`src/rtl/binary_game_pkg.sv`:
```
// Shared types, glyph constants and helpers for the binary counting game.
// The LFSR step lives here so every user advances it identically.
package binary_game_pkg;

    typedef enum logic [1:0] {
        IDLE,
        SHOW,
        RESULT
    } state_t;

    localparam logic [6:0] SEG_DASH  = 7'h40;
    localparam logic [6:0] SEG_PASS  = 7'h73;
    localparam logic [6:0] SEG_FAIL  = 7'h71;
    localparam logic [7:0] LFSR_TAPS = 8'hB8;

    // Segment order is {g,f,e,d,c,b,a}, active-high.
    function automatic logic [6:0] hex_to_seg(input logic [3:0] nib);
        logic [6:0] seg;
        case (nib)
            4'h0:    seg = 7'h3F;
            4'h1:    seg = 7'h06;
            4'h2:    seg = 7'h5B;
            4'h3:    seg = 7'h4F;
            4'h4:    seg = 7'h66;
            4'h5:    seg = 7'h6D;
            4'h6:    seg = 7'h7D;
            4'h7:    seg = 7'h07;
            4'h8:    seg = 7'h7F;
            4'h9:    seg = 7'h6F;
            4'hA:    seg = 7'h77;
            4'hB:    seg = 7'h7C;
            4'hC:    seg = 7'h39;
            4'hD:    seg = 7'h5E;
            4'hE:    seg = 7'h79;
            default: seg = 7'h71;
        endcase
        return seg;
    endfunction

    // Galois form of x^8+x^6+x^5+x^4+1; a nonzero state never reaches zero.
    function automatic logic [7:0] lfsr_next(input logic [7:0] value);
        return value[0] ? ((value >> 1) ^ LFSR_TAPS) : (value >> 1);
    endfunction

endpackage

```
`src/rtl/button_debounce.sv`:
```
// Two-flop synchroniser, stability counter and rising-edge pulse for one push button.
module button_debounce #(
    parameter logic [15:0] DEBOUNCE_CYCLES = 16'd50000
) (
    input  logic clk,
    input  logic rst_n,
    input  logic ena,
    input  logic button,
    output logic press
);

    logic        sync_a;
    logic        sync_b;
    logic        level;
    logic [15:0] stable_cnt;
    logic        settle;

    // The synchroniser keeps sampling while frozen so the level is current on resume.
    always_ff @(posedge clk or negedge rst_n) begin
        if (!rst_n) begin
            sync_a <= 1'b0;
            sync_b <= 1'b0;
        end else begin
            sync_a <= button;
            sync_b <= sync_a;
        end
    end

    assign settle = (sync_b != level) && (stable_cnt == DEBOUNCE_CYCLES - 16'd1);
    assign press  = ena && settle && sync_b;

    always_ff @(posedge clk or negedge rst_n) begin
        if (!rst_n) begin
            level      <= 1'b0;
            stable_cnt <= 16'd0;
        end else if (ena) begin
            if (sync_b == level) begin
                stable_cnt <= 16'd0;
            end else if (settle) begin
                level      <= sync_b;
                stable_cnt <= 16'd0;
            end else begin
                stable_cnt <= stable_cnt + 16'd1;
            end
        end
    end

endmodule

```
`src/rtl/binary_challenge_ctrl.sv`:
```
// Challenge side of the binary counting game: target generation, two-digit display,
// grading of the submitted DIP value and streak score.
module binary_challenge_ctrl
    import binary_game_pkg::*;
#(
    parameter logic [15:0] DEBOUNCE_CYCLES = 16'd50000,
    parameter logic [23:0] DIGIT_CYCLES    = 24'd2000000,
    parameter logic [25:0] RESULT_CYCLES   = 26'd20000000,
    parameter logic [7:0]  LFSR_SEED       = 8'hA5
) (
    input  logic       clk,
    input  logic       rst_n,
    input  logic       ena,
    input  logic [7:0] ui_in,
    input  logic [7:0] uio_in,
    output logic [7:0] uo_out,
    output logic [7:0] uio_out,
    output logic [7:0] uio_oe
);

    logic        press;
    logic [7:0]  ui_a;
    logic [7:0]  ui_b;
    logic        unused_ok;

    state_t      state,      state_n;
    logic [7:0]  target,     target_n;
    logic        phase_high, phase_high_n;
    logic [23:0] digit_cnt,  digit_cnt_n;
    logic [25:0] result_cnt, result_cnt_n;
    logic        pass,       pass_n;
    logic [3:0]  score,      score_n;
    logic [7:0]  lfsr;
    logic [7:0]  disp_n;
    logic [7:0]  uo_q;
    logic [7:0]  uio_q;

    assign unused_ok = &{1'b0, uio_in[7:1]};
    assign uio_oe    = 8'hF0;
    assign uo_out    = uo_q;
    assign uio_out   = uio_q;

    button_debounce #(
        .DEBOUNCE_CYCLES(DEBOUNCE_CYCLES)
    ) u_submit (
        .clk   (clk),
        .rst_n (rst_n),
        .ena   (ena),
        .button(uio_in[0]),
        .press (press)
    );

    always_ff @(posedge clk or negedge rst_n) begin
        if (!rst_n) begin
            ui_a <= 8'h00;
            ui_b <= 8'h00;
        end else begin
            ui_a <= ui_in;
            ui_b <= ui_a;
        end
    end

    // Grading and score update happen on the same edge that enters RESULT.
    always_comb begin
        state_n      = state;
        target_n     = target;
        phase_high_n = phase_high;
        digit_cnt_n  = digit_cnt;
        result_cnt_n = result_cnt;
        pass_n       = pass;
        score_n      = score;
        case (state)
            IDLE: begin
                if (press) begin
                    state_n      = SHOW;
                    target_n     = lfsr;
                    phase_high_n = 1'b1;
                    digit_cnt_n  = 24'd0;
                end
            end
            SHOW: begin
                if (press) begin
                    state_n      = RESULT;
                    result_cnt_n = 26'd0;
                    pass_n       = (ui_b == target);
                    if (ui_b != target) begin
                        score_n = 4'd0;
                    end else if (score != 4'd15) begin
                        score_n = score + 4'd1;
                    end
                end else if (digit_cnt == DIGIT_CYCLES - 24'd1) begin
                    digit_cnt_n  = 24'd0;
                    phase_high_n = ~phase_high;
                end else begin
                    digit_cnt_n = digit_cnt + 24'd1;
                end
            end
            RESULT: begin
                if (result_cnt == RESULT_CYCLES - 26'd1) begin
                    state_n      = SHOW;
                    target_n     = lfsr;
                    phase_high_n = 1'b1;
                    digit_cnt_n  = 24'd0;
                    result_cnt_n = 26'd0;
                end else begin
                    result_cnt_n = result_cnt + 26'd1;
                end
            end
            default: state_n = IDLE;
        endcase
    end

    always_comb begin
        disp_n = {1'b0, SEG_DASH};
        case (state)
            SHOW:    disp_n = {phase_high, hex_to_seg(phase_high ? target[7:4] : target[3:0])};
            RESULT:  disp_n = {1'b0, pass ? SEG_PASS : SEG_FAIL};
            default: disp_n = {1'b0, SEG_DASH};
        endcase
    end

    // Everything except the input synchronisers holds while ena is low.
    always_ff @(posedge clk or negedge rst_n) begin
        if (!rst_n) begin
            state      <= IDLE;
            target     <= 8'h00;
            phase_high <= 1'b1;
            digit_cnt  <= 24'd0;
            result_cnt <= 26'd0;
            pass       <= 1'b0;
            score      <= 4'd0;
            lfsr       <= LFSR_SEED;
            uo_q       <= {1'b0, SEG_DASH};
            uio_q      <= 8'h00;
        end else if (ena) begin
            state      <= state_n;
            target     <= target_n;
            phase_high <= phase_high_n;
            digit_cnt  <= digit_cnt_n;
            result_cnt <= result_cnt_n;
            pass       <= pass_n;
            score      <= score_n;
            lfsr       <= lfsr_next(lfsr);
            uo_q       <= disp_n;
            uio_q      <= {score, 4'h0};
        end
    end

endmodule
```
`config.mk`:
```
export PLATFORM = asap7
export DESIGN_NAME = binary_challenge_ctrl
export DESIGN_NICKNAME = d
export VERILOG_FILES = /design/src/rtl/binary_game_pkg.sv /design/src/rtl/button_debounce.sv /design/src/rtl/binary_challenge_ctrl.sv
export SDC_FILE = /design/constraint.sdc
export NUM_CORES = 1
export LEC_CHECK = 0
export CORE_UTILIZATION = 51
export CORNER = TC
export DETAILED_ROUTE_END_ITERATION = 6
export DONT_BUFFER_PORTS = 1
export PLACE_DENSITY = 0.68
export SETUP_SLACK_MARGIN = 5.0
export SLEW_MARGIN = 15
export SYNTH_ARGS = -nofsm -noshare
export SYNTH_HDL_FRONTEND = slang
export SYNTH_SLANG_ARGS = --single-unit
```
`constraint.sdc`:
```
# times in ps, capacitances in fF
create_clock -name clk -period 855 [get_ports clk]
set_clock_uncertainty 20 [all_clocks]
set_input_delay 85.5 -clock clk [delete_from_list [all_inputs] [get_ports clk]]
set_output_delay 85.5 -clock clk [all_outputs]
set_load 10 [all_outputs]
```
==> flow_summary.ini, run 1 <==
[cells_and_area]
final_util_pct = 60.1
stdcell_area_um2 = 115
fill_cells = 960
drive_above_1_share_pct = 25.6
n_antenna_cell = 0
syn_to_final_growth_pct = 15.5
num-nets-final = 838

[place]
dp_hpwl_um = 1260
numPortBuffers = 0
dpl_cell_area_um2 = 106
place_congestion = 0.559

[clock_network]
clock_sinks = 121
cts_made_buffers = 17
cts_tree = built
htree_levels = 4
cts_setup_buffers = 0
clk_latency_ps = 85
hold_buffers = 29
clockBufferDepth = 2
root_buffer = BUFx4
clkSlewWorstSetupHoldPaths_ps = 18

[synth]
yosysWarnings = 1
yosysSeqAreaShare_pct = 46.0
syn_area_um2 = 99.7
syn_area_per_cell_um2 = 0.148
synth.distinct_cells = 40
ys.flop_type = DFFASRHQNx1
async_flop_share_pct = 100
syn_inst = 673
ys_seq_elements = 121

[global_routing]
grt-ovfl-total = 0
grt_pass1_wl_um = 3040
track_usage_pct = 8.90
gr-usage-m2_pct = 20.1
grt-busiest-layer = M2
grt_pass1_vias = 6171
grt_max_degree = 122
grtUsagem4_pct = 2.46
grt_util_m3_pct = 18.8

[sta]
whs_ps = 2.94
worst_pin_slew_ps = 159
fmax_mhz = 2260
period_share_pct = 51.7
tns_ps = 0
slew_headroom_pct = 50.2
report.final.slew_viol_count = 0
finalSetupViolCount = 0
rsz0062_at_grt = no
fin_crit_ps = 442
hold_viol = 0

[route]
drc = 0
ant_nets = 0
wl_m2_um = 703
m3_wirelength_um = 1000
wl_um = 1880
drtIter0Drc = 209
wl_per_cell_um = 2.01
wl_m4_um = 144
vias = 6832
viasPerCell = 7.31
dr.pass1.iters = 4

[pwr]
power_density_mw_per_mm2 = 4520
combPwrFrac_pct = 24.7
swShare_pct = 36.6
p_int_mw = 0.330
p_switching_mw = 0.190
power_leakage_nw = 79.8
power_frac_seq_pct = 38.5
peakVddDrop_mv = 2.09
p_clk_share_pct = 36.8

[floorplanning]
die_h_um = 16.0
core_um2 = 192
rows = 51
io_pins = 43
initial_core_util_pct = 52.0
die_x_um = 16.0
dieArea_um2 = 255

[worst_setup_path]
crit_path_max_incr_delay_ps = 82
end_kind = flop
crit_top_cell = OR3x1
critPathKind = flop to flop
rr_worst_depth = 6
crit_arrival_ps = 485
required_ps = 897
crit_chain = INVx1 > OR3x1 > OR4x1 > AO21x1 > OR3x1 > AOI211x1
worstPathMaxFanout = 12
crit_slowest_cell = DFFASRHQNx1
critPathLaunchType = flop

[run]
max_cap_violations = 0

[worst_hold_path]
hold_path_class = input pin to async pin

[outcome]
outcome = complete, no violations
-- power by group through the flow --
stage          clock [mW]  sequential [mW]  combinational, mW
2_1_floorplan           0            0.197              0.119
3_3_place_gp            0            0.203              0.118
3_5_place_dp            0            0.204              0.120
4_1_cts             0.193            0.201              0.127
5_1_grt             0.199            0.203              0.135
6_report            0.192            0.201              0.129
-- final timing paths --
path / from / end / slack, ps
max: state[1] / result_cnt[20] / 413
min reg2reg: u_submit.sync_a / u_submit.sync_b / 23
min: rst_n / digit_cnt[15] / 3
max in group asynchronous: rst_n / lfsr[7] / 684
min in group clk: ena / uo_out[5] / 9
max reg2reg: state[1] / result_cnt[20] / 413
-- cell usage in the layout (no fill, tap or decap), types with 4 or more instances in the layout --
master and instances:
AND2x2 33, AND3x1 31, AND4x1 8, AND5x1 5, AO21x1 20, AO32x1 4
AOI211x1 4, AOI21x1 17, AOI22x1 7, BUFx10 16, BUFx2 32, DFFASRHQNx1 121
INVx1 70, INVx8 4, NAND2x1 44, NOR2x1 25, OA211x2 14, OA21x2 34
OA31x2 9, OAI21x1 32, OAI22x1 9, OR2x2 21, OR3x1 41, OR4x1 22
OR5x1 18, TIEHIx1 125, TIELOx1 8, XNOR2x2 10, XOR2x2 16
-- sequential cells by signal (all words and copies together) (netlist names) --
register / cells
digit_cnt: 24
lfsr: 8
pass: 1
phase_high: 1
result_cnt: 26
score: 4
state: 2
target: 8
u_submit.level: 1
u_submit.stable_cnt: 16
u_submit.sync_a: 1
u_submit.sync_b: 1
ui_a: 8
ui_b: 8
uio_out: 4
uo_out: 8
-- critical path, delay by kind of cell (launching register included) --
family | cells | cell delay, ps
AND/OR/NAND/NOR | 3 | 185
flip-flops | 1 | 82
buffers and inverters | 1 | 46
AO/OA/AOI/OAI | 2 | 84
-- routing by layer --
| metal | vias up | share of wire, % |
|---|---|---|
| M6 | 0 | 0 |
| M2 | 3925 | 37 |
| M3 | 340 | 53 |
| M1 | 2516 | - |
| M4 | 51 | 7.7 |
| M7 | - | 0 |
| M5 | 0 | 1.8 |
-- kinds of logic after synthesis --
| group | Yosys count | synth area share (%) |
|---|---|---|
| other | 2 | 0.0877 |
| XOR/XNOR | 26 | 4.18 |
| adder cells (fa/ha/maj) | 1 | 0.132 |
| flip-flops | 121 | 46.0 |
| AND/OR/NAND/NOR | 251 | 23.3 |
| buffers and inverters | 109 | 6.05 |
| AO/OA/AOI/OAI | 163 | 20.2 |
-- cell usage after synthesis, types with 9 or more instances --
library cell	number	area share (%)
OA211x2	14	1.6
NAND2x1	44	3.9
OR5x1	18	2.1
XNOR2x2	10	1.6
OA31x2	9	2.0
DFFASRHQNx1	121	46
AO21x1	20	1.8
OAI21x1	32	3.7
AND2x2	33	2.9
NOR2x1	25	2.2
OR4x1	22	2.3
OR2x2	21	1.8
INVx1	70	3.1
AND3x1	31	2.7
OA21x2	34	3.5
XOR2x2	16	2.6
OAI22x1	9	1.3
AOI21x1	17	2.0
BUFx2	33	2.4
OR3x1	41	3.6
-- per-stage QoR --
step                worst slack [ps]  std cells  total power [mW]
finish                           413        934             0.521
global route                     398        934             0.537
CTS                              416        929             0.521
detailed placement               409        868             0.324
global placement                 409        868             0.321
floorplan                        463        804             0.316
-- cell type report --
| type | instances | area (µm²) | share of cell area (%) |
|---|---|---|---|
| Clock buffer | 17 | 3.37 | 2.92 |
| Clock inverter | 15 | 3.38 | 2.94 |
| Inverter | 71 | 3.13 | 2.72 |
| Multi-Input combinational cell | 441 | 47.7 | 41.4 |
| Sequential cell | 121 | 45.9 | 39.8 |
| Tap cell | 102 | 2.97 | 2.58 |
| Tie cell | 133 | 5.82 | 5.05 |
| Timing Repair Buffer | 34 | 2.95 | 2.56 |
Power figures use the tool's default switching activity.
==> inputs of run 2 (changes only) <==
clock period = 410 ps   (was 855 ps; I/O delays follow)
==> flow_summary.ini, run 2 (same netlist as run 1, synthesis figures left out) <==
[outcome]
outcome = complete, no violations

[cells_and_area]
final_util_pct = 62.6
n_antenna_cell = 0
num-nets-final = 898
fin_cells = 994
layout_common_cells = 125 x TIEHIx1, 121 x DFFASRHQNx1, 70 x INVx1, 61 x BUFx2, 44 x NAND2x1
syn_to_final_growth_pct = 20.4
drive_above_1_share_pct = 30.6
stdcell_area_um2 = 120
largest_register_ffs = 26
regMostFlops = result_cnt
multiInputGateArea_um2 = 47.7
largestRegisters = result_cnt: 26 flops, digit_cnt: 24 flops, u_submit.stable_cnt: 16 flops
regArea_um2 = 45.9
layout_commonest_cell = TIEHIx1
fill_cells = 973

[route]
drc = 0
viasPerCell = 7.20
ant_nets = 0
drtIter0Drc = 134
vias = 7152
m3_wirelength_um = 1020
wl_um = 1950
wl_m4_um = 171
wl_m2_um = 714
dr.pass1.iters = 4
wl_per_cell_um = 1.96

[floorplanning]
rows = 51
initial_core_util_pct = 52.0
die_h_um = 16.0
core_um2 = 192
dieArea_um2 = 255
io_pins = 43
die_x_um = 16.0

[sta]
timing.final.ws_setup_ps = 20.2
hold_viol = 0
whs_ps = 5.65
tns_ps = 0
report.final.slew_viol_count = 0
finalSetupViolCount = 0
fmax_mhz = 2570
fin_crit_ps = 390
worst_pin_slew_ps = 171
rsz0062_at_grt = no
period_share_pct = 95.1
slew_headroom_pct = 46.4

[worst_setup_path]
required_ps = 449
critPathLaunchType = input pin
critPathKind = input pin to flop
crit_path_max_incr_delay_ps = 58
crit_top_cell = BUFx3
crit_slowest_cell = OR3x1
crit_chain = BUFx2 > BUFx2 > BUFx3 > INVx3 > BUFx3 > OR3x1 > OR4x1 > AO21x1 > BUFx3 > OAI21x1 > AND3x1
worstPathMaxFanout = 25
crit_arrival_ps = 429
end_kind = flop

[global_routing]
grt-ovfl-total = 0
grt_pass1_vias = 6612
grt_pass1_wl_um = 3170
track_usage_pct = 9.35
grt_max_degree = 116

[clock_network]
cts_setup_buffers = 0
clock_sinks = 121
root_buffer = BUFx4
clkSlewWorstSetupHoldPaths_ps = 17
htree_levels = 4
clockBufferDepth = 2
clk_latency_ps = 89
cts_made_buffers = 17
cts_tree = built

[place]
place_congestion = 0.556
dp_hpwl_um = 1340
numPortBuffers = 0
dp_slack_ps = 35.1
dpl_cell_area_um2 = 108
dp.cells = 898

[pwr]
peakVddDrop_mv = 3.96
combPwrFrac_pct = 26.6
power_mw = 1.09
p_int_mw = 0.697
swShare_pct = 36.1
p_switching_mw = 0.394
power_density_mw_per_mm2 = 9090
p_clk_share_pct = 35.6
power_leakage_nw = 86.6
power_frac_seq_pct = 37.7

[run]
max_cap_violations = 0

[worst_hold_path]
hold_path_class = input pin to async pin
## run 2: cell types whose count changed in the layout (fill, tap and decap cells not counted), sizes merged
| cell | delta |
|---|---|
| BUF | +60 |
| INV | -2 |
| CKINVDC | +2 |
## run 2: metal layers
metal / part of all wire (%) / global-route usage (%) / vias to the layer above
M7: 0 / 0 / -
M6: 0 / 0 / 0
M5: 2.4 / 2.42 / 0
M4: 8.8 / 2.43 / 50
M3: 52 / 19.6 / 419
M2: 37 / 21.1 / 4047
M1: - / - / 2636
## run 2: worst max-delay path, delay by kind of cell
kind,cells,cell delay [ps]
compound gates,2,46
buf+inv,6,195
simple gates,3,137
## run 2: worst paths after layout
path                                         start                 endpoint  slack [ps]  cells after the start
hold reg to reg                            ui_a[1]                  ui_b[1]          25                      1
setup reg to reg           u_submit.stable_cnt[11]            digit_cnt[23]          24                      7
hold / removal                               rst_n                uo_out[6]           6                      5
setup / recovery                               ena           result_cnt[24]          20                     11
max in group asynchronous                    rst_n  u_submit.stable_cnt[15]         292                      5
min in group clk                               ena                uo_out[2]           6                      4
## run 2: layout make-up
cell class | count | share of cell area (%)
multi-input combinational | 441 | 39.7
sequential | 121 | 38.2
timing repair buffer | 94 | 6.25
tie | 133 | 4.85
clock inverter | 15 | 3.06
clock buffer | 17 | 2.81
inverter | 71 | 2.61
tap | 102 | 2.48
## run 2: repair_timing
item                       4_1_cts  5_1_grt
hold endpoints to repair       169       11
setup endpoints to repair        0        6
hold buffers                    54       10
## run 2: power groups by stage
stage                     registers (mW)  clock network (mW)  logic [mW]
after floorplan                    0.410                   0       0.248
after global placement             0.417                   0       0.263
after detailed placement           0.418                   0       0.268
after CTS                          0.412               0.393       0.287
after global routing               0.416               0.405       0.304
final                              0.412               0.389       0.291
==> inputs of run 3 (changes only) <==
HOLD_SLACK_MARGIN = 6.0   (was default)
==> flow_summary.ini, run 3 (same netlist as run 1, synthesis figures left out) <==
[cells_and_area]
fill_cells = 978
regArea_um2 = 45.9
stdcell_area_um2 = 120
largest_register_ffs = 26
drive_above_1_share_pct = 30.7
syn_to_final_growth_pct = 20.5
multiInputGateArea_um2 = 47.7
fin_cells = 995
final_util_pct = 62.6
layout_common_cells = 125 x TIEHIx1, 121 x DFFASRHQNx1, 70 x INVx1, 63 x BUFx2, 44 x NAND2x1
largestRegisters = result_cnt: 26 flops, digit_cnt: 24 flops, u_submit.stable_cnt: 16 flops
layout_commonest_cell = TIEHIx1
n_antenna_cell = 0
regMostFlops = result_cnt
num-nets-final = 899

[place]
dpl_cell_area_um2 = 108
dp_hpwl_um = 1340
place_congestion = 0.556
dp.cells = 898
numPortBuffers = 0
dp_slack_ps = 35.1

[worst_setup_path]
worst-path-buf-inv = 5
crit_path_max_incr_delay_ps = 62
critPathKind = input pin to flop
required_ps = 449
critPathTopFamily = buffers and inverters
crit_chain = BUFx2 > BUFx2 > INVx3 > BUFx3 > OR3x1 > OR4x1 > AO21x1 > BUFx3 > OAI21x1 > AND3x1
crit_arrival_ps = 435
end_kind = flop
crit_slowest_cell = BUFx2
critPathLaunchType = input pin
worstPathMaxFanout = 26

[route]
drc = 0
viasPerCell = 7.20
wl_per_cell_um = 1.96
wl_m2_um = 721
dr.pass1.iters = 4
vias = 7163
wl_m4_um = 160
m3_wirelength_um = 1020
drtIter0Drc = 146
top_layer_used = M5
wl_um = 1950
ant_nets = 0

[pwr]
peakVddDrop_mv = 3.85
power_frac_seq_pct = 37.7
power_leakage_nw = 86.6
p_int_mw = 0.697
p_clk_share_pct = 35.7
combPwrFrac_pct = 26.6
power_mw = 1.09
power_density_mw_per_mm2 = 9090
p_switching_mw = 0.394
swShare_pct = 36.1

[sta]
fmax_mhz = 2530
report.final.slew_viol_count = 0
worst_pin_slew_ps = 171
fin_crit_ps = 396
tns_ps = 0
rsz0062_at_grt = no
hold_viol = 0
finalSetupViolCount = 0
period_share_pct = 96.6
slew_headroom_pct = 46.5
whs_ps = 10.1
timing.final.ws_setup_ps = 14.1

[clock_network]
cts_tree = built
hold_buffers = 64
clockBufferDepth = 2
htree_levels = 4
cts_made_buffers = 17
clkSlewWorstSetupHoldPaths_ps = 16
clock_sinks = 121
cts_setup_buffers = 0
root_buffer = BUFx4
clk_latency_ps = 87

[worst_hold_path]
hold_path_class = input pin to flop

[global_routing]
grt_pass1_wl_um = 3180
grt_max_degree = 116
track_usage_pct = 9.38
grt_pass1_vias = 6644
grt-ovfl-total = 0

[floorplanning]
dieArea_um2 = 255
rows = 51
core_um2 = 192
initial_core_util_pct = 52.0
io_pins = 43
die_x_um = 16.0
die_h_um = 16.0

[run]
max_cap_violations = 0

[outcome]
outcome = complete, no violations
==> run 3: changes by cell type in the layout (fill, tap and decap cells not counted), sizes merged <==
cell	before	now
BUF	111	112
==> run 3: cell type report <==
type	instances	area share (%)
Inverter	71	2.61
Multi-Input combinational cell	441	39.7
Timing Repair Buffer	95	6.30
Sequential cell	121	38.2
Clock inverter	15	3.06
Clock buffer	17	2.80
Tie cell	133	4.84
Tap cell	102	2.48
==> run 3: worst reg2reg max path: stages, from the launching register on <==
cell         delay, ps
DFFASRHQNx1         82
NAND2x1             20
OR5x1               59
OA31x2              31
OR5x1               68
BUFx3               39
AO32x1              35
AO21x1              20
==> run 3: power by group through the flow <==
stage	clock, mW	sequential [mW]	combinational [mW]
CTS	0.393	0.412	0.288
global placement	0	0.417	0.263
global route	0.405	0.416	0.304
finish	0.389	0.412	0.290
floorplan	0	0.410	0.248
detailed placement	0	0.418	0.268
==> run 3: layer usage <==
layer	up-vias	GRT usage [%]
M1	2638	-
M2	4072	21.1
M3	411	19.8
M4	42	2.43
M5	0	2.39
M6	0	0
M7	-	0
==> run 3: final timing paths <==
| path | cells past startpoint | slack, ps | end | startpoint |
|---|---|---|---|---|
| hold / removal | 3 | 10 | result_cnt[22] | ena |
| max in group asynchronous | 6 | 276 | u_submit.stable_cnt[15] | rst_n |
| hold reg to reg | 1 | 24 | ui_b[7] | ui_a[7] |
| setup reg to reg | 7 | 25 | digit_cnt[23] | u_submit.stable_cnt[13] |
| setup / recovery | 10 | 14 | result_cnt[24] | ena |
| min in group asynchronous | 6 | 21 | uo_out[6] | rst_n |
